This run uses the IHP SG13G2 PDK with a modified .lib file. The gates' delay, capacitance and power values were changed, so the results differ from those of the original IHP SG13G2. The other PDK files (.lef, .gds, wire RC) are unchanged.

`src/rtl/core_pkg.sv`:
```
// core_pkg: shared divider types, XLEN constant and corner-case result helper.
package core_pkg;
    localparam int XLEN = 32;

    typedef enum logic [1:0] {DIV = 2'b00, DIVU = 2'b01, REM = 2'b10, REMU = 2'b11} div_op_e;
    typedef enum logic [1:0] {IDLE, CALC, DONE} div_state_e;

    // Result for divide-by-zero (div0=1) or signed overflow (div0=0).
    function automatic logic [XLEN-1:0] corner_result(div_op_e op, logic [XLEN-1:0] a, logic div0);
        return op[1] ? (div0 ? a : '0) : (div0 ? '1 : {1'b1, {(XLEN-1){1'b0}}});
    endfunction
endpackage

```
`src/rtl/div_unit.sv`:
```
// div_unit: iterative radix-2 restoring RV32M divider (DIV/DIVU/REM/REMU) with regfile write-back port.
// Optional DIV_EARLY_OUT_EN: divide-by-zero and signed overflow finish one cycle after accept.
module div_unit
    import core_pkg::*;
(
    input  logic            clk,
    input  logic            rst_n,
    input  logic            start,
    input  logic [1:0]      op,
    input  logic [XLEN-1:0] rs1_val,
    input  logic [XLEN-1:0] rs2_val,
    input  logic [4:0]      rd_addr,
    input  logic            flush,
    output logic            busy,
    output logic            done,
    output logic [XLEN-1:0] result,
    output logic [4:0]      wb_addr,
    output logic            wb_en
);
    div_state_e      r_state, w_next;
    logic            r_rem_sel, r_neg_q, r_neg_r, r_div0;
    logic [4:0]      r_rd, r_cnt, r_wb_addr;
    logic [XLEN-1:0] r_quo, r_rem, r_dvs, r_result;

    div_op_e         w_op;
    logic            w_signed, w_a_neg, w_b_neg, w_div0, w_accept, w_keep, w_corner;
    logic [XLEN-1:0] w_abs_a, w_abs_b, w_quo_n, w_rem_n, w_q, w_r, w_res;
    logic [XLEN:0]   w_sh, w_diff;

    assign w_op     = div_op_e'(op);
    assign w_signed = (w_op == DIV) || (w_op == REM);
    assign w_a_neg  = w_signed & rs1_val[XLEN-1];
    assign w_b_neg  = w_signed & rs2_val[XLEN-1];
    assign w_abs_a  = w_a_neg ? -rs1_val : rs1_val;
    assign w_abs_b  = w_b_neg ? -rs2_val : rs2_val;
    assign w_div0   = rs2_val == '0;
    assign w_accept = (r_state == IDLE) && start && !flush;
`ifdef DIV_EARLY_OUT_EN
    assign w_corner = w_div0 || (w_signed && rs1_val == {1'b1, {(XLEN-1){1'b0}}} && rs2_val == '1);
`else
    assign w_corner = 1'b0;
`endif

    // One restoring step: remainder always stays below the divisor, so 33 bits suffice.
    assign w_sh    = {r_rem, r_quo[XLEN-1]};
    assign w_diff  = w_sh - {1'b0, r_dvs};
    assign w_keep  = !w_diff[XLEN];
    assign w_rem_n = w_keep ? w_diff[XLEN-1:0] : w_sh[XLEN-1:0];
    assign w_quo_n = {r_quo[XLEN-2:0], w_keep};

    // Signed overflow falls out of the datapath; only the div-by-zero quotient needs forcing.
    assign w_q   = r_div0 ? '1 : (r_neg_q ? -w_quo_n : w_quo_n);
    assign w_r   = r_neg_r ? -w_rem_n : w_rem_n;
    assign w_res = r_rem_sel ? w_r : w_q;

    always_comb begin
        w_next = r_state;
        case (r_state)
            IDLE:    w_next = w_accept ? (w_corner ? DONE : CALC) : IDLE;
            CALC:    w_next = flush ? IDLE : (r_cnt == 5'd0 ? DONE : CALC);
            default: w_next = IDLE;
        endcase
    end

    always_ff @(posedge clk or negedge rst_n) begin
        if (!rst_n) begin
            r_state   <= IDLE;
            r_rem_sel <= 1'b0;
            r_neg_q   <= 1'b0;
            r_neg_r   <= 1'b0;
            r_div0    <= 1'b0;
            r_rd      <= '0;
            r_cnt     <= '0;
            r_wb_addr <= '0;
            r_quo     <= '0;
            r_rem     <= '0;
            r_dvs     <= '0;
            r_result  <= '0;
        end else begin
            r_state <= w_next;
            if (w_accept) begin
                r_rem_sel <= op[1];
                r_neg_q   <= w_a_neg ^ w_b_neg;
                r_neg_r   <= w_a_neg;
                r_div0    <= w_div0;
                r_rd      <= rd_addr;
                r_quo     <= w_abs_a;
                r_dvs     <= w_abs_b;
                r_rem     <= '0;
                r_cnt     <= 5'd31;
                if (w_corner) begin
                    r_result  <= corner_result(w_op, rs1_val, w_div0);
                    r_wb_addr <= rd_addr;
                end
            end else if (r_state == CALC) begin
                r_rem <= w_rem_n;
                r_quo <= w_quo_n;
                r_cnt <= r_cnt - 5'd1;
                if (r_cnt == 5'd0 && !flush) begin
                    r_result  <= w_res;
                    r_wb_addr <= r_rd;
                end
            end
        end
    end

    assign busy    = r_state != IDLE;
    assign done    = r_state == DONE;
    assign result  = r_result;
    assign wb_addr = r_wb_addr;
    assign wb_en   = done && (r_wb_addr != '0);
endmodule

```
`config.mk`:
```
export PLATFORM = ihp-sg13g2
export DESIGN_NAME = div_unit
export DESIGN_NICKNAME = d
export VERILOG_FILES = /design/src/rtl/core_pkg.sv /design/src/rtl/div_unit.sv
export SDC_FILE = /design/constraint.sdc
export NUM_CORES = 1
export LEC_CHECK = 0
export BUFFER_PORTS_ARGS = -buffer_cell sg13g2_buf_2
export CAP_MARGIN = 0
export CORE_ASPECT_RATIO = 1.5
export CORE_UTILIZATION = 40
export DETAILED_ROUTE_END_ITERATION = 10
export LIB_FILES = /design/modified/sg13g2_stdcell_typ_1p20V_25C.lib
export MAX_ROUTING_LAYER = Metal4
export SYNTH_ARGS = -nofsm -noshare
export SYNTH_HDL_FRONTEND = slang
export SYNTH_SLANG_ARGS = --single-unit
```
`constraint.sdc`:
```
create_clock -name clk -period 5.4 [get_ports clk]
set_input_delay 1.08 -clock clk [delete_from_list [all_inputs] [get_ports clk]]
set_output_delay 1.08 -clock clk [all_outputs]
set_load 0.05 [all_outputs]
```
`ihp-sg13g2_excerpts/config.mk`:
```
# Excerpt of ihp-sg13g2/config.mk
# A value set with ?= is a default, which the design's own settings replace.
export DONT_USE_CELLS += \
sg13g2_lgcp_1 \
sg13g2_sighold \
sg13g2_slgcp_1 \
sg13g2_dfrbp_2
export MIN_ROUTING_LAYER    ?= Metal2
export MAX_ROUTING_LAYER    ?= Metal5
```
`ihp-sg13g2_excerpts/tech.lef`:
```
# Excerpt of ihp-sg13g2/lef/sg13g2_tech.lef
LAYER Metal1
  TYPE ROUTING ;
  DIRECTION HORIZONTAL ;
  PITCH 0.42 ;
  WIDTH 0.16 ;
END Metal1
LAYER Metal2
  TYPE ROUTING ;
  DIRECTION VERTICAL ;
  PITCH 0.48 ;
  WIDTH 0.20 ;
END Metal2
LAYER Metal3
  TYPE ROUTING ;
  DIRECTION HORIZONTAL ;
  PITCH 0.42 ;
  WIDTH 0.20 ;
END Metal3
LAYER Metal4
  TYPE ROUTING ;
  DIRECTION VERTICAL ;
  PITCH 0.48 ;
  WIDTH 0.20 ;
END Metal4
LAYER Metal5
  TYPE ROUTING ;
  DIRECTION HORIZONTAL ;
  PITCH 0.42 ;
  WIDTH 0.20 ;
END Metal5
# Excerpt of ihp-sg13g2/lef/sg13g2_stdcell.lef
SITE CoreSite
  CLASS CORE ;
  SIZE 0.48 BY 3.78 ;
END CoreSite
```
`ihp-sg13g2_excerpts/setRC.tcl`:
```
# Excerpt of ihp-sg13g2/setRC.tcl
# kohm/um and pF/um, for estimates until the routed wires are extracted.
set_layer_rc -layer Metal2 -resistance 2.53519E-03 -capacitance 1.69121E-04
set_layer_rc -layer Metal3 -resistance 1.54329E-03 -capacitance 1.82832E-04
set_layer_rc -layer Metal4 -resistance 6.31424E-04 -capacitance 1.66454E-04
set_layer_rc -layer Metal5 -resistance 6.84051E-04 -capacitance 8.57431E-05
set_wire_rc -signal -resistance 2.07259E-03 -capacitance 1.73072E-04
set_wire_rc -clock -resistance 2.48603E-03 -capacitance 1.44812E-04
```
`ihp-sg13g2_excerpts/modified/cells.lib`:
```
/* Modified .lib (not the original IHP SG13G2 values) */
/* Excerpt of the modified library that the flow read. It holds, for a selection of cell families,
   the type with the most total area after synthesis of the first run. Some cells of the worst setup
   path after synthesis of the first run are included. Some of that path's arcs have their delay
   table, with only the index points near the path's slews and loads. The other tables are samples,
   cut to their first index points. Other cells, attributes and tables are omitted. */
/* /design/modified/sg13g2_stdcell_typ_1p20V_25C.lib (modified) */
library (sg13g2_stdcell_typ_1p20V_25C) {
  delay_model : table_lookup;
  capacitive_load_unit (1,pf);
  leakage_power_unit : "1pW";
  time_unit : "1ns";
  voltage_unit : "1V";
  nom_voltage : 1.2;
  power_lut_template (POWER_7x7ds1) {
    variable_1 : input_transition_time;
    variable_2 : total_output_net_capacitance;
  }
  lu_table_template (TIMING_DELAY_7x7ds1) {
    variable_1 : input_net_transition;
    variable_2 : total_output_net_capacitance;
  }
  power_lut_template (passive_POWER_7x1ds1) {
    variable_1 : input_transition_time;
  }
  cell (sg13g2_a221oi_1) {
    area : 14.5152;
    cell_leakage_power : 159.435;
    pin (Y) {
      direction : "output";
      function : "!((A1*A2)+(B1*B2)+C1)";
      timing () {
        related_pin : "A1";
        timing_sense : negative_unate;
        timing_type : combinational;
        cell_rise (TIMING_DELAY_7x7ds1) {
          index_1 ("0.0186, 0.0966");
          index_2 ("0.001, 0.0234, 0.039");
          values ( \
            "0.109994, 0.316571, 0.458269", \
            "0.139191, 0.347934, 0.489984" \
          );
        }
      }
    }
    pin (A1) {
      direction : "input";
      capacitance : 0.00406417;
      rise_capacitance : 0.00402951;
      fall_capacitance : 0.00409883;
    }
    pin (A2) {
      direction : "input";
      capacitance : 0.00411338;
      rise_capacitance : 0.00417954;
      fall_capacitance : 0.00404724;
    }
    pin (B1) {
      direction : "input";
      capacitance : 0.00400661;
      rise_capacitance : 0.00399521;
      fall_capacitance : 0.004018;
    }
    pin (B2) {
      direction : "input";
      capacitance : 0.00413821;
      rise_capacitance : 0.00422679;
      fall_capacitance : 0.00404964;
    }
    pin (C1) {
      direction : "input";
      capacitance : 0.00391258;
      rise_capacitance : 0.00401872;
      fall_capacitance : 0.00380645;
    }
  }
  cell (sg13g2_and2_1) {
    area : 9.072;
    cell_leakage_power : 255.955;
    pin (X) {
      direction : "output";
      function : "(A*B)";
    }
    pin (A) {
      direction : "input";
      capacitance : 0.00350873;
      rise_capacitance : 0.00351123;
      fall_capacitance : 0.00350622;
    }
    pin (B) {
      direction : "input";
      capacitance : 0.00349985;
      rise_capacitance : 0.00357351;
      fall_capacitance : 0.00342618;
    }
  }
  cell (sg13g2_and4_1) {
    area : 14.5152;
    pin (X) {
      direction : "output";
      function : "(A*B*C*D)";
      timing () {
        related_pin : "D";
        timing_sense : positive_unate;
        timing_type : combinational;
        cell_rise (TIMING_DELAY_7x7ds1) {
          index_1 ("0.174, 0.3294");
          index_2 ("0.001, 0.0234");
          values ( \
            "0.199436, 0.288767", \
            "0.232889, 0.325095" \
          );
        }
      }
    }
    pin (A) {
      direction : "input";
      capacitance : 0.00327028;
      rise_capacitance : 0.00325183;
      fall_capacitance : 0.00328873;
    }
    pin (B) {
      direction : "input";
      capacitance : 0.00344419;
      rise_capacitance : 0.00349176;
      fall_capacitance : 0.00339661;
    }
    pin (C) {
      direction : "input";
      capacitance : 0.00343784;
      rise_capacitance : 0.00349826;
      fall_capacitance : 0.00337743;
    }
    pin (D) {
      direction : "input";
      capacitance : 0.00344883;
      rise_capacitance : 0.00352227;
      fall_capacitance : 0.00337537;
    }
  }
  cell (sg13g2_buf_1) {
    area : 7.2576;
    cell_leakage_power : 195.261;
    pin (X) {
      direction : "output";
      function : "A";
      timing () {
        related_pin : "A";
        timing_sense : positive_unate;
        timing_type : combinational;
        cell_rise (TIMING_DELAY_7x7ds1) {
          index_1 ("0.0186, 0.0966, 0.174");
          index_2 ("0.001, 0.0234, 0.039");
          values ( \
            "0.0362817, 0.08418, 0.11599", \
            "0.0605712, 0.108936, 0.140799", \
            "0.0757652, 0.124669, 0.15647" \
          );
        }
      }
    }
    pin (A) {
      direction : "input";
      capacitance : 0.00307821;
      rise_capacitance : 0.00311811;
      fall_capacitance : 0.00303831;
    }
  }
  cell (sg13g2_dfrbpq_1) {
    area : 48.9888;
    cell_leakage_power : 806.615;
    pin (Q) {
      direction : "output";
      function : "IQ";
      timing () {
        related_pin : "CLK";
        timing_sense : non_unate;
        timing_type : rising_edge;
        cell_rise (TIMING_DELAY_7x7ds1) {
          index_1 ("0.0186, 0.0966");
          index_2 ("0.001, 0.0234, 0.039");
          values ( \
            "0.139118, 0.197185, 0.235736", \
            "0.172556, 0.231135, 0.269789" \
          );
        }
      }
    }
    pin (CLK) {
      direction : "input";
      capacitance : 0.00335131;
      rise_capacitance : 0.00359291;
      fall_capacitance : 0.00306944;
      internal_power () {
        rise_power (passive_POWER_7x1ds1) {
          index_1 ("0.0186, 0.0966");
          values ( \
            "0.0106049, 0.0102341" \
          );
        }
      }
    }
    pin (D) {
      direction : "input";
      capacitance : 0.00171774;
      rise_capacitance : 0.00170553;
      fall_capacitance : 0.00172996;
    }
    pin (RESET_B) {
      direction : "input";
      capacitance : 0.00615486;
      rise_capacitance : 0.00616687;
      fall_capacitance : 0.00614484;
    }
    ff (IQ,IQN) {
      clear : "RESET_B'";
      clocked_on : "CLK";
      next_state : "D";
    }
  }
  cell (sg13g2_inv_1) {
    area : 5.4432;
    cell_leakage_power : 60.4831;
    pin (Y) {
      direction : "output";
      function : "!(A)";
      timing () {
        related_pin : "A";
        timing_sense : negative_unate;
        timing_type : combinational;
        cell_rise (TIMING_DELAY_7x7ds1) {
          index_1 ("0.0186, 0.0966");
          index_2 ("0.001, 0.0234");
          values ( \
            "0.0236494, 0.0976314", \
            "0.0458084, 0.146486" \
          );
        }
      }
    }
    pin (A) {
      direction : "input";
      capacitance : 0.00295347;
      rise_capacitance : 0.00300678;
      fall_capacitance : 0.00290018;
    }
  }
  cell (sg13g2_mux2_1) {
    area : 18.144;
    cell_leakage_power : 298.07;
    pin (X) {
      direction : "output";
      function : "(!S*A0)+(S*A1)";
      timing () {
        related_pin : "A0";
        timing_sense : positive_unate;
        timing_type : combinational;
        cell_rise (TIMING_DELAY_7x7ds1) {
          index_1 ("0.0186, 0.0966");
          index_2 ("0.001, 0.0234");
          values ( \
            "0.0567666, 0.107509", \
            "0.0822841, 0.133266" \
          );
        }
      }
    }
    pin (A0) {
      direction : "input";
      capacitance : 0.00322544;
      rise_capacitance : 0.00327469;
      fall_capacitance : 0.00317617;
    }
    pin (A1) {
      direction : "input";
      capacitance : 0.00334615;
      rise_capacitance : 0.0033952;
      fall_capacitance : 0.00329709;
    }
    pin (S) {
      direction : "input";
      capacitance : 0.00585836;
      rise_capacitance : 0.00591204;
      fall_capacitance : 0.00580467;
    }
  }
  cell (sg13g2_nand2_1) {
    area : 7.2576;
    cell_leakage_power : 89.3702;
    pin (Y) {
      direction : "output";
      function : "!(A*B)";
    }
    pin (A) {
      direction : "input";
      capacitance : 0.00291479;
      rise_capacitance : 0.00295692;
      fall_capacitance : 0.00287266;
    }
    pin (B) {
      direction : "input";
      capacitance : 0.0030079;
      rise_capacitance : 0.00312699;
      fall_capacitance : 0.0028888;
    }
  }
  cell (sg13g2_nand2b_1) {
    area : 9.072;
    pin (Y) {
      direction : "output";
      function : "!(!A_N*B)";
      timing () {
        related_pin : "B";
        timing_sense : negative_unate;
        timing_type : combinational;
        cell_fall (TIMING_DELAY_7x7ds1) {
          index_1 ("0.0966, 0.174");
          index_2 ("0.001, 0.0234");
          values ( \
            "0.0587223, 0.161247", \
            "0.0724089, 0.190878" \
          );
        }
      }
    }
    pin (A_N) {
      direction : "input";
      capacitance : 0.0022646;
      rise_capacitance : 0.00229482;
      fall_capacitance : 0.00223438;
    }
    pin (B) {
      direction : "input";
      capacitance : 0.00305562;
      rise_capacitance : 0.00317515;
      fall_capacitance : 0.00293611;
    }
  }
  cell (sg13g2_nor2_1) {
    area : 7.2576;
    cell_leakage_power : 92.8743;
    pin (Y) {
      direction : "output";
      function : "!(A+B)";
    }
    pin (A) {
      direction : "input";
      capacitance : 0.00307109;
      rise_capacitance : 0.0030423;
      fall_capacitance : 0.00309987;
    }
    pin (B) {
      direction : "input";
      capacitance : 0.00294825;
      rise_capacitance : 0.0030227;
      fall_capacitance : 0.00287379;
    }
  }
  cell (sg13g2_nor4_1) {
    area : 10.8864;
    pin (Y) {
      direction : "output";
      function : "!(A+B+C+D)";
      timing () {
        related_pin : "D";
        timing_sense : negative_unate;
        timing_type : combinational;
        cell_rise (TIMING_DELAY_7x7ds1) {
          index_1 ("0.0186, 0.0966, 0.174");
          index_2 ("0.001, 0.0234");
          values ( \
            "0.0598772, 0.286175", \
            "0.0804219, 0.307574", \
            "0.0963791, 0.33034" \
          );
        }
      }
    }
    pin (A) {
      direction : "input";
      capacitance : 0.00301662;
      rise_capacitance : 0.00298192;
      fall_capacitance : 0.0030513;
    }
    pin (B) {
      direction : "input";
      capacitance : 0.00303303;
      rise_capacitance : 0.00302381;
      fall_capacitance : 0.00304224;
    }
    pin (C) {
      direction : "input";
      capacitance : 0.00300205;
      rise_capacitance : 0.00301603;
      fall_capacitance : 0.00298806;
    }
    pin (D) {
      direction : "input";
      capacitance : 0.00286092;
      rise_capacitance : 0.0029537;
      fall_capacitance : 0.00276814;
    }
  }
  cell (sg13g2_o21ai_1) {
    area : 9.072;
    cell_leakage_power : 174.763;
    pin (Y) {
      direction : "output";
      function : "!((A1+A2)*B1)";
      timing () {
        related_pin : "A2";
        timing_sense : negative_unate;
        timing_type : combinational;
        cell_rise (TIMING_DELAY_7x7ds1) {
          index_1 ("0.0186, 0.0966, 0.174");
          index_2 ("0.001, 0.0234");
          values ( \
            "0.0637473, 0.235837", \
            "0.0958082, 0.274671", \
            "0.118311, 0.312607" \
          );
        }
      }
      internal_power () {
        related_pin : "B1";
        rise_power (POWER_7x7ds1) {
          index_1 ("0.0186, 0.0966, 0.174");
          index_2 ("0.001, 0.0234, 0.039");
          values ( \
            "0.0012946, 0.00168719, 0.00168136", \
            "0.00117737, 0.00150676, 0.00153655", \
            "0.00129071, 0.00139619, 0.00150042" \
          );
        }
      }
    }
    pin (A1) {
      direction : "input";
      capacitance : 0.00472017;
      rise_capacitance : 0.00484985;
      fall_capacitance : 0.00459049;
    }
    pin (A2) {
      direction : "input";
      capacitance : 0.00467684;
      rise_capacitance : 0.00493856;
      fall_capacitance : 0.00441512;
    }
    pin (B1) {
      direction : "input";
      capacitance : 0.00449348;
      rise_capacitance : 0.00461947;
      fall_capacitance : 0.0043675;
    }
  }
  cell (sg13g2_or3_1) {
    area : 12.7008;
    pin (X) {
      direction : "output";
      function : "(A+B+C)";
      timing () {
        related_pin : "C";
        timing_sense : positive_unate;
        timing_type : combinational;
        cell_fall (TIMING_DELAY_7x7ds1) {
          index_1 ("0.0186, 0.0966, 0.174");
          index_2 ("0.001, 0.0234");
          values ( \
            "0.10025, 0.16675", \
            "0.125761, 0.192842", \
            "0.146285, 0.214528" \
          );
        }
      }
    }
    pin (A) {
      direction : "input";
      capacitance : 0.00373569;
      rise_capacitance : 0.00375093;
      fall_capacitance : 0.00372047;
    }
    pin (B) {
      direction : "input";
      capacitance : 0.00363979;
      rise_capacitance : 0.00369271;
      fall_capacitance : 0.00358687;
    }
    pin (C) {
      direction : "input";
      capacitance : 0.00346044;
      rise_capacitance : 0.00359912;
      fall_capacitance : 0.00332176;
    }
  }
  cell (sg13g2_or4_1) {
    area : 14.5152;
    cell_leakage_power : 220.914;
    pin (X) {
      direction : "output";
      function : "(A+B+C+D)";
    }
    pin (A) {
      direction : "input";
      capacitance : 0.0037265;
      rise_capacitance : 0.00374547;
      fall_capacitance : 0.00370754;
    }
    pin (B) {
      direction : "input";
      capacitance : 0.0035959;
      rise_capacitance : 0.00364644;
      fall_capacitance : 0.00354537;
    }
    pin (C) {
      direction : "input";
      capacitance : 0.00354872;
      rise_capacitance : 0.00362213;
      fall_capacitance : 0.00347532;
    }
    pin (D) {
      direction : "input";
      capacitance : 0.0034305;
      rise_capacitance : 0.00358066;
      fall_capacitance : 0.00328033;
    }
  }
  cell (sg13g2_xnor2_1) {
    area : 14.5152;
    cell_leakage_power : 274.621;
    pin (Y) {
      direction : "output";
      function : "!(A^B)";
      timing () {
        related_pin : "A";
        timing_sense : non_unate;
        timing_type : combinational;
        cell_rise (TIMING_DELAY_7x7ds1) {
          index_1 ("0.0186, 0.0966");
          index_2 ("0.001, 0.0234, 0.039");
          values ( \
            "0.0505884, 0.173366, 0.257003", \
            "0.0762022, 0.203282, 0.287257" \
          );
        }
      }
      internal_power () {
        related_pin : "B";
        rise_power (POWER_7x7ds1) {
          index_1 ("0.0186, 0.0966");
          index_2 ("0.001, 0.0234");
          values ( \
            "0.00604554, 0.00602042", \
            "0.00578928, 0.00590909" \
          );
        }
      }
    }
    pin (A) {
      direction : "input";
      capacitance : 0.00607153;
      rise_capacitance : 0.00610738;
      fall_capacitance : 0.00603569;
    }
    pin (B) {
      direction : "input";
      capacitance : 0.00549537;
      rise_capacitance : 0.00551838;
      fall_capacitance : 0.00547237;
    }
  }
}
```
(results with the modified .lib)
# Cells and area after synthesis of the first run, for the excerpt's cell types
[synth_cell_usage]
columns = ["cell_type", "n", "total_area_um2"]
rows = [
  ["dfrbpq_1", 149, 7299.3],
  ["o21ai_1", 183, 1660.2],
  ["xnor2_1", 97, 1408.0],
  ["nand2_1", 146, 1059.6],
  ["nor2_1", 100, 725.8],
  ["buf_1", 93, 675.0],
  ["a221oi_1", 46, 667.7],
  ["mux2_1", 25, 453.6],
  ["nand2b_1", 50, 453.6],
  ["nor4_1", 29, 315.7],
  ["inv_1", 55, 299.4],
  ["and2_1", 27, 244.9],
  ["and4_1", 12, 174.2],
  ["or4_1", 12, 174.2],
  ["or3_1", 12, 152.4],
  ["types not in the excerpt (24)", 461, 5133.3],
  ["total", 1497, 20896.8],
]

# Worst setup path after synthesis of the first run, arc by arc
# No wires, ideal clock.
[synth_launch]
path_type = "input -> register"
input_arrival_ns = 1.0800
[synth_arcs]
columns = ["cell_type", "arc", "edges", "input_transition_ns", "fanout", "load_cap_pF", "cell_delay_ns"]
rows = [
  ["nor4_1", "A -> Y", "fall -> rise", 0.0000, 3, 0.0101, 0.1836],
  ["and4_1", "D -> X", "rise -> rise", 0.1913, 4, 0.0136, 0.2535],
  ["nand4_1", "D -> Y", "rise -> fall", 0.0851, 3, 0.0089, 0.1618],
  ["nor4_1", "D -> Y", "fall -> rise", 0.1306, 3, 0.0098, 0.1775],
  ["nand4_1", "D -> Y", "rise -> fall", 0.1942, 3, 0.0095, 0.1935],
  ["nor4_1", "D -> Y", "fall -> rise", 0.1418, 2, 0.0062, 0.1436],
  ["nand2b_1", "B -> Y", "rise -> fall", 0.1492, 3, 0.0100, 0.1137],
  ["or4_1", "D -> X", "fall -> fall", 0.0805, 3, 0.0091, 0.1714],
  ["or3_1", "C -> X", "fall -> fall", 0.0547, 3, 0.0095, 0.1374],
  ["nor4_1", "D -> Y", "fall -> rise", 0.0480, 2, 0.0062, 0.1204],
  ["nand2b_1", "B -> Y", "rise -> fall", 0.1405, 2, 0.0061, 0.0919],
  ["or2_1", "B -> X", "fall -> fall", 0.0596, 3, 0.0085, 0.1110],
  ["nor2_1", "B -> Y", "fall -> rise", 0.0396, 1, 0.0049, 0.0550],
  ["o21ai_1", "A2 -> Y", "rise -> fall", 0.0527, 1, 0.0044, 0.0705],
  ["o21ai_1", "A2 -> Y", "fall -> rise", 0.0481, 1, 0.0017, 0.0814],
]
[synth_capture]
arrival_ns = 3.1461
required_ns = 5.2835
slack_ns = 2.1374

(results with the modified .lib)
==> run summary, run 1 <==
Outcome: complete, but fails checks
N_taps: 0
Mean number of vias per cell: 6.64
CP startpoint: r_rem[3]
Final Core Density: 0.458
Fin crit period: 3.78 ns
Wire length per cell: 27.4 um
Pins over their fanout limit: 1
DRT Pass-1 Iters: 5
Failing checks: max-fanout violations
Max Cap Viol: 0
H-tree Lvls: 5
Via count: 11209
Clock skew: 0.0202 ns
Fmax: 264 MHz
Power density over cell area: 241 nW/um2
Ports: 115
Drt total wl: 46200 um
Tightest Pin Transition: 0.515 ns
CTS tree: done
Wl on Metal2: 25800 um
Hold Fails Final Rpt: 0
Synth area leaders: dfrbpq_1 (35%), o21ai_1 (7.9%), xnor2_1 (6.7%)
Wire length on Metal3: 18500 um
Share of post-route cells with drive strength above 1: 0.114
Post-DP HPWL: 37200 um
Area leader, netlist: dfrbpq_1
Die area: 69800 um2
Syn_area_per_cell: 14.0 um2
DRC viols: 0
Post-layout nets: 1754
ANT cells: 0
Initial antenna violation count: 0
Count of final setup violators: 0
Period utilization: 0.701
Hold_buf cts: 0
Clock transition at path regs: 0.02 ns
Tot GR Track Use: 0.122
Clock latency on the worst-skew pair: 0.31 ns
Synthesized instance count: 1497
Register bit total from synthesis: 149
DP Area: 21900 um2
Final antenna-violating net count: 0
Die height: 315 um
First-pass GRT wire length: 72700 um
Worst EP required: 5.58 ns
Largest net degree at the start of global routing: 17
Count of cell types in the netlist: 39
Kind of end point of the critical path: register
Critical path peak fanout: 8
Most used DFF post-synth: dfrbpq_1
Hold Slack: 0.261 ns
Routed length on Metal4: 1920 um
Synth Cell Area: 20900 um2
Die X: 222 um
Critical Path AT: 3.97 ns
Initial Util: 0.407
CP startpoint kind: register
Initial DRC count: 675
Num CTS Buffers: 49
Total power: 5.67 mW
Relative slew slack: 0.794
Leakage: 3010 nW
Post-CTS Setup Inserts: 0
Row cnt: 73
Synth warn: 1
Vias in the first global route: 11074
Max Transition Viols Final: 0
Port Buf Inserts: 114
RSZ-0062 raised after global routing: false
Core box area: 51400 um2
Clock sink count: 149
Final Instance Area: 23500 um2
Mapped Nets: 1572
Layout area overhead: 12.6%
Post-cts resize count: 0
Total negative slack: 0 ns
Share of the yosys chip area belonging to registers: 0.349
Gpl congestion: 0.637
Max rail drop VDD: 8.13 mV
Worst flop-to-flop path startpoint: r_rem[3]
Grt ovf: 0
Class of the worst hold path: register to register
Bufs on Longest Clock Path: 3
CTS root buf: buf_8
Crit Path Category: register to register
Post-synth top area share: 0.349
Hold path startpoint: r_rd[0]
==> cell usage after synthesis, types with 29 or more instances <==
master	count
buf_1	93
a221oi_1	46
xnor2_1	97
xor2_1	76
nor2b_1	37
a21o_1	40
inv_1	55
nand2b_1	50
dfrbpq_1	149
nor2_1	100
nand2_1	146
nor3_1	40
a22oi_1	39
o21ai_1	183
a21oi_1	67
nand3_1	69
nor4_1	29
==> flip-flops by register name (all words and copies together), names as in the netlist <==
register	cells
r_cnt	5
r_div0	1
r_neg_q	1
r_dvs	32
r_quo	32
r_neg_r	1
r_rem_sel	1
r_rd	5
r_rem	32
result	32
r_state	2
wb_addr	5
==> metal layers <==
layer   vias up  part of all wire  GRT usage
Metal1     5730                 -          -
Metal2     5167              0.56      0.237
Metal3      312              0.40      0.125
Metal4        0             0.042    0.00397
Metal5        -                 0          -
==> where the power goes <==
group          switching (mW)  internal [mW]  total [mW]
Combinational            1.63          0.699        2.33
Sequential              0.236           1.75        1.99
Clock                   0.479          0.863        1.34
Total                    2.35           3.32        5.67
==> layout by cell type, fill, tap and decap left out, drive strengths merged, types with 27 or more instances in the layout <==
master / n
nand3: 69
a221oi: 46
buf: 302
a22oi: 39
dfrbpq: 149
nor3: 43
nand2b: 53
nand2: 147
xor2: 76
a21o: 40
a21oi: 67
o21ai: 183
nor4: 34
nor2: 100
inv: 58
and2: 27
nor2b: 38
xnor2: 97
==> final timing paths <==
kind,endpoint,slack [ns],cells after the start
setup / recovery,result[28],1.62,16
setup reg to reg,result[28],1.62,16
min in group asynchronous,result[15],0.93,1
hold reg to reg,r_rd[0],0.26,1
max in group asynchronous,r_rem[19],3.42,6
hold / removal,r_rd[0],0.26,1
==> metrics by stage <==
step	cells	worst slack (ns)
2_1_floorplan	1497	2.14
3_3_place_gp	1628	1.45
3_5_place_dp	1628	1.40
4_1_cts	1688	1.63
5_1_grt	1688	1.32
6_report	1688	1.62
==> cell families (layout without fill, tap and decap cells) <==
family | Yosys count | count (layout) | share of synthesized area
and+or+nand+nor | 606 | 606 | 0.263
AOI/OAI and AO/OA | 375 | 375 | 0.185
xor gates and xnor gates | 173 | 173 | 0.120
buffers and inverters | 169 | 360 | 0.0604
DFF | 149 | 149 | 0.349
muxes | 25 | 25 | 0.0217
==> worst max-delay path, cell delays in order (launching register included) <==
cell and delay, ns:
dfrbpq_1 0.26, nand2b_2 0.16, and4_1 0.18, nand4_1 0.15, o21ai_1 0.46, a21o_1 0.23, a221oi_1 0.11, xnor2_1 0.35
buf_1 0.20, a21oi_1 0.13, nor3_2 0.17, and4_1 0.29, nand4_1 0.28, nor4_2 0.31, a21oi_1 0.15, xor2_1 0.13
a21oi_1 0.09
==> cell type report <==
type,instances,area [um2]
Clock buffer,60,1600
Fill cell,3162,27900
Inverter,58,321
Multi-Input combinational cell,1179,12300
Sequential cell,149,7300
Timing Repair Buffer,242,1960
Note: power is estimated with default switching activity, not from simulation.
==> inputs of run 2 (changes only) <==
Clock period 5.4 ns to 3.2 ns, I/O delays scaled along.
(results with the modified .lib)
==> run 2 against run 1 <==
  * The flow still finishes with violations (max-fanout violations)
  * Setup slack got worse by 1.4 ns
  * Final area increased by 2.2%
  * Hold slack better by 0.00052 ns
  * First-iteration DRC count down 7.7%
==> run summary, run 2 (synthesized netlist as in run 1, its figures left out) <==
Outcome: complete, but fails checks (unchanged)
Failing checks: max-fanout violations (unchanged)
Final Instance Area: 24000 um2 (was 23500 um2)
Critical Path AT: 3.17 ns (was 3.97 ns)
Hold EP: wb_addr[1] (was r_rd[0])
Fmax: 333 MHz (was 264 MHz)
Max rail drop VDD: 39.7 mV (was 8.13 mV)
Initial antenna violation count: 0 (unchanged)
DRC viols: 0 (unchanged)
Worst Reg-to-Reg Cells: 21 (was 16)
ANT cells: 0 (unchanged)
Commonest non-fill, non-tap cell in the layout: o21ai_1 (unchanged)
Die area: 69800 um2 (unchanged)
H-tree Lvls: 5 (unchanged)
Tightest Pin Transition: 0.388 ns (was 0.515 ns)
First-pass GRT wire length: 71400 um (was 72700 um)
Count of final setup violators: 0 (unchanged)
Port Buf Inserts: 114 (unchanged)
Worst path max stage delay: 0.22 ns (was 0.46 ns)
Die X: 222 um (unchanged)
Gpl congestion: 0.626 (was 0.637)
Leakage: 2970 nW (was 3010 nW)
CP startpoint kind: register (unchanged)
Kind of end point of the critical path: register (unchanged)
Largest net degree at the start of global routing: 17 (unchanged)
Clock skew: 0.0132 ns (was 0.0202 ns)
Hold path startpoint: r_rd[1] (was r_rd[0])
Most frequent cells in the layout: o21ai_1 (183), buf_1 (172), dfrbpq_1 (147) (was o21ai_1 (183), dfrbpq_1 (149), nand2_1 (146))
Grt ovf: 0 (unchanged)
Final antenna-violating net count: 0 (unchanged)
Class of the worst hold path: register to register (unchanged)
Layout area overhead: 15.0% (was 12.6%)
Total negative slack: 0 ns (unchanged)
Wire length on Metal3: 18800 um (was 18500 um)
Share of post-route cells with drive strength above 1: 0.121 (was 0.114)
Ports: 115 (unchanged)
Slowest cell on the critical path: dfrbpq_1 (was o21ai_1)
Drt total wl: 45500 um (was 46200 um)
Fin crit period: 3.01 ns (was 3.78 ns)
Reg area: 7300 um2 (about the same)
Hold Fails Final Rpt: 0 (unchanged)
Post-layout nets: 1809 (was 1754)
Initial Util: 0.407 (unchanged)
Critical-path cell list: nand2b_1 > nand4_1 > nor4_2 > nand2_1 > nor4_1 > a221oi_1 > buf_1 > xnor2_1 > buf_2 > buf_1 > and3_1 > nor4_2 > buf_2 > and4_1 > buf_1 > nand4_1 > buf_1 > nor3_1 > a21oi_1 > mux2_1 > o21ai_1 (was nand2b_2 > and4_1 > nand4_1 > o21ai_1 > a21o_1 > a221oi_1 > xnor2_1 > buf_1 > a21oi_1 > nor3_2 > and4_1 > nand4_1 > nor4_2 > a21oi_1 > xor2_1 > a21oi_1)
DRT Pass-1 Iters: 5 (unchanged)
Wire length per cell: 26.1 um (was 27.4 um)
Fill count: 3133 (was 3162)
Max Transition Viols Final: 0 (unchanged)
N_taps: 0 (unchanged)
Num CTS Buffers: 49 (unchanged)
Post-DP HPWL: 36800 um (was 37200 um)
Slack of the worst reg-to-reg path: 0.19 ns (was 1.62 ns)
DP Area: 22200 um2 (was 21900 um2)
Routed length on Metal4: 1690 um (was 1920 um)
WP buf/inv: 6 (was 1)
Crit Path Category: register to register (unchanged)
Relative slew slack: 0.845 (was 0.794)
Vias in the first global route: 11117 (was 11074)
Power density over cell area: 408 nW/um2 (was 241 nW/um2)
Critical path peak fanout: 7 (was 8)
Clock sink count: 149 (unchanged)
Initial DRC count: 623 (was 675)
Die height: 315 um (unchanged)
Worst EP required: 3.37 ns (was 5.58 ns)
Bufs on Longest Clock Path: 3 (unchanged)
FF-to-FF End: result[26] (was result[28])
Row cnt: 73 (unchanged)
Clock transition at path regs: 0.02 ns (about the same)
CTS tree: done (unchanged)
Tot GR Track Use: 0.119 (was 0.122)
Worst path top cell family by delay: simple AND/OR/NAND/NOR gates (unchanged)
Wl on Metal2: 25100 um (was 25800 um)
Multi-input gate area: 12400 um2 (was 12300 um2)
Core box area: 51400 um2 (unchanged)
Pins over their fanout limit: 1 (unchanged)
Mean number of vias per cell: 6.46 (was 6.64)
Hold Crit Depth: 1 (unchanged)
Via count: 11258 (was 11209)
Period utilization: 0.940 (was 0.701)
Clock latency on the worst-skew pair: 0.31 ns (about the same)
Most used cell, CP: buf_1 (was a21oi_1)
CTS root buf: buf_8 (unchanged)
Max Cap Viol: 0 (unchanged)
Worst flop-to-flop path startpoint: r_rem[24] (was r_rem[3])
[run 2: cell count changes in the layout (fill, tap and decap cells not counted), moves of 2 or more]
cell,previous run,this run
buf_8,33,35
nor4_2,5,8
dfrbpq_1,149,147
a21oi_1,67,65
buf_2,125,132
a21oi_2,0,2
nor4_1,29,26
buf_1,128,172
buf_4,0,2
dfrbpq_2,0,2
[run 2: metal layers]
layer | track usage | vias to the layer above | share of wire
Metal1 | - | 5846 | -
Metal2 | 0.225 | 5154 | 0.55
Metal3 | 0.127 | 258 | 0.41
Metal4 | 0.00273 | 0 | 0.037
Metal5 | - | - | 0
[run 2: through the flow]
step                hold WS (ns)  power [mW]  worst slack [ns]  cells  utilization
floorplan                  0.250        6.30             0.290   1497            -
global placement           0.258        7.36            -0.200   1663        0.432
CTS                        0.265        9.73            0.0252   1724        0.464
global route               0.269        10.4           -0.0149   1743        0.468
finish                     0.262        9.81             0.193   1743        0.468
detailed placement         0.260        7.42            -0.275   1663        0.432
[run 2: power breakdown]
part | internal, mW | switching (mW)
registers | 2.96 | 0.388
clock network | 1.46 | 0.792
logic | 1.38 | 2.84
[run 2: area by class of cell]
class | count | area share
Timing Repair Buffer | 297 | 0.101
Sequential cell | 149 | 0.304
Clock buffer | 60 | 0.0667
Inverter | 58 | 0.0134
Multi-Input combinational cell | 1179 | 0.515
[run 2: worst max-delay path by stage]
stage,start,to,slack (ns),depth (start not counted)
2_1_floorplan,r_rem[3],result[31],0.29,17
3_3_place_gp,rs2_val[1],r_dvs[31],-0.20,16
3_5_place_dp,rs2_val[1],r_dvs[31],-0.27,16
4_1_cts,r_dvs[0],result[31],0.03,16
5_1_grt,r_dvs[26],result[20],-0.01,20
6_report,r_rem[24],result[26],0.19,21
[run 2: what timing repair did]
action                                  4_1_cts  5_1_grt
endpoints found under the hold margin         0        0
pin swaps                                     1       20
setup buffers                                 1       19
hold buffers                                  0        0
endpoints found under the setup margin        1       20
resized for setup                             0        9
==> inputs of run 3 (changes only) <==
Settings changed: GPL_TIMING_DRIVEN from default to 0, HOLD_SLACK_MARGIN from default to 0.1, MAX_ROUTING_LAYER Metal4 to default.
(results with the modified .lib)
==> run 3 against run 2 <==
  * Clock power is essentially flat
  * Cell count grew 5.6%
  * Sequential cell count is the same
  * Clock-buffer cell count is the same
  * Critical path depth grew 3
  * Largest cell class unchanged
  * First-iteration DRC count grew 67%
  * Hold slack gained 0.0047 ns
  * Maximum frequency shrank 3.4%
  * Sequential share of layout area shrank 1.3 points
  * Routed wire length grew 21%
  * The flow still finishes with violations (max-fanout violations)
==> run summary, run 3 (synthesized netlist as in run 1, its figures left out) <==
Max Cap Viol: 0 (unchanged)
ANT cells: 0 (unchanged)
Port Buf Inserts: 114 (unchanged)
Max rail drop VDD: 13.2 mV (was 39.7 mV)
Row cnt: 73 (unchanged)
Class of the worst hold path: register to register (unchanged)
Wire length on Metal3: 20800 um (was 18800 um)
Tot GR Track Use: 0.102 (was 0.119)
Wire length per cell: 29.8 um (was 26.1 um)
Period utilization: 0.972 (was 0.940)
Total power: 10.6 mW (was 9.81 mW)
Worst EP required: 3.39 ns (was 3.37 ns)
Fin crit period: 3.11 ns (was 3.01 ns)
Num CTS Buffers: 49 (unchanged)
Largest net degree at the start of global routing: 17 (unchanged)
Clock latency on the worst-skew pair: 0.30 ns (was 0.31 ns)
Kind of end point of the critical path: register (unchanged)
Slowest cell on the critical path: and4_2 (was dfrbpq_1)
GR Layer Usage Metal3: 0.139 (was 0.127)
Clock skew: 0.0147 ns (was 0.0132 ns)
Critical Path AT: 3.30 ns (was 3.17 ns)
Initial antenna violation count: 0 (unchanged)
Ports: 115 (unchanged)
Critical path peak fanout: 8 (was 7)
Hold Slack: 0.266 ns (was 0.262 ns)
Leakage: 2870 nW (was 2970 nW)
Relative slew slack: 0.847 (was 0.845)
GRT busiest layer: Metal2 (unchanged)
CP startpoint kind: register (unchanged)
Die height: 315 um (unchanged)
Clock sink count: 149 (unchanged)
Vias in the first global route: 11717 (was 11117)
Clock transition at path regs: 0.02 ns (about the same)
Final antenna-violating net count: 0 (unchanged)
Worst path max stage delay: 0.22 ns (about the same)
Power density over cell area: 421 nW/um2 (was 408 nW/um2)
N_taps: 0 (unchanged)
Outcome: complete, but fails checks (unchanged)
Fmax: 321 MHz (was 333 MHz)
Via count: 12392 (was 11258)
Gpl congestion: 0.505 (was 0.626)
Commonest non-fill, non-tap cell in the layout: buf_1 (was o21ai_1)
RSZ-0062 raised after global routing: true
Worst path top cell family by delay: simple AND/OR/NAND/NOR gates (unchanged)
Initial Util: 0.407 (unchanged)
Metal4 Usage GRT: 0.0122 (was 0.00273)
Max Transition Viols Final: 0 (unchanged)
Count of final setup violators: 0 (unchanged)
Share of post-route cells with drive strength above 1: 0.153 (was 0.121)
Crit Path Category: register to register (unchanged)
Die X: 222 um (unchanged)
WP buf/inv: 9 (was 6)
Routed length on Metal4: 4570 um (was 1690 um)
CTS tree: done (unchanged)
H-tree Lvls: 5 (unchanged)
Post-layout nets: 1906 (was 1809)
Die area: 69800 um2 (unchanged)
Bufs on Longest Clock Path: 3 (unchanged)
Initial DRC count: 1038 (was 623)
DRT Pass-1 Iters: 5 (unchanged)
First-pass GRT wire length: 81700 um (was 71400 um)
Hold Fails Final Rpt: 0 (unchanged)
Core box area: 51400 um2 (unchanged)
Tightest Pin Transition: 0.382 ns (was 0.388 ns)
CTS root buf: buf_8 (unchanged)
Failing checks: max-fanout violations (unchanged)
Drt total wl: 54900 um (was 45500 um)
Hold_buf cts: 0 (unchanged)
Post-DP HPWL: 43900 um (was 36800 um)
Pre-CTS setup slack: -1.03 ns (was -0.275 ns)
DRC viols: 0 (unchanged)
Pins over their fanout limit: 1 (unchanged)
Wl on Metal2: 29500 um (was 25100 um)
Critical-path cell list: buf_1 > nand2b_2 > and4_1 > buf_1 > nand3b_1 > buf_2 > and4_1 > nor4_2 > a221oi_1 > buf_2 > xnor2_1 > buf_2 > buf_1 > nand2b_1 > a22oi_1 > buf_2 > and4_1 > buf_4 > and4_2 > buf_1 > nor2_1 > xnor2_1 > a221oi_1 > a21o_1 (was nand2b_1 > nand4_1 > nor4_2 > nand2_1 > nor4_1 > a221oi_1 > buf_1 > xnor2_1 > buf_2 > buf_1 > and3_1 > nor4_2 > buf_2 > and4_1 > buf_1 > nand4_1 > buf_1 > nor3_1 > a21oi_1 > mux2_1 > o21ai_1)
Most frequent cells in the layout: buf_1 (224), o21ai_1 (183), buf_2 (157) (was o21ai_1 (183), buf_1 (172), dfrbpq_1 (147))
Grt ovf: 0 (unchanged)
Layout area overhead: 20.5% (was 15.0%)
Mean number of vias per cell: 6.73 (was 6.46)
Grt Metal2 use: 0.272 (was 0.225)
Setup WS post-layout: 0.0884 ns (was 0.193 ns)
Final Core Density: 0.490 (was 0.468)
## run 3: cell types whose count changed in the layout (fill, tap and decap cells not counted), moves of 5 or more
cell / delta
buf_1: +52
nor4_1: -5
buf_2: +25
dfrbpq_1: -5
buf_8: +10
nor4_2: +5
buf_4: +8
dfrbpq_2: +5
## run 3: where the power goes
part	switching, mW	internal (mW)
Clock	0.811	1.46
Sequential	0.315	2.96
Combinational	3.29	1.76
Total	4.41	6.18
## run 3: worst paths after layout
kind | startpoint | end | slack [ns] | depth (start not counted)
worst min-delay path | r_rd[4] | wb_addr[4] | 0.27 | 1
max in group asynchronous | rst_n | r_quo[18] | 1.94 | 5
worst max-delay path | r_rem[12] | result[21] | 0.09 | 24
worst max register to register | r_rem[12] | result[21] | 0.09 | 24
min in group asynchronous | rst_n | r_dvs[11] | 0.69 | 2
worst min register to register | r_rd[4] | wb_addr[4] | 0.27 | 1
## run 3: metal layers
metal,up-vias,share of wire
Metal4,13,0.083
Metal1,6057,-
Metal3,600,0.38
Metal5,-,0.00086
Metal2,5722,0.54
## run 3: timing repair
action / 4_1_cts / 5_1_grt
pin swaps: 20 / 46
setup endpoints to repair: 59 / 33
resized for setup: 21 / 55
setup buffers: 23 / 43
## run 3: stage by stage
step	setup TNS (ns)	cells	instance area [um2]
5_1_grt	-0.171	1840	25200
3_5_place_dp	-34.21	1716	22700
6_report	0	1840	25200
2_1_floorplan	0	1497	20900
3_3_place_gp	-16.45	1611	21900
4_1_cts	-0.00478	1799	24600
## run 3: final cells by class
| class | count | area, um2 |
|---|---|---|
| buffer | 107 | 943 |
| clock buffer | 60 | 1600 |
| fill | 3110 | 26200 |
| inverter | 58 | 325 |
| multi-input combinational | 1179 | 12500 |
| sequential | 149 | 7310 |
| timing repair buffer | 287 | 2490 |
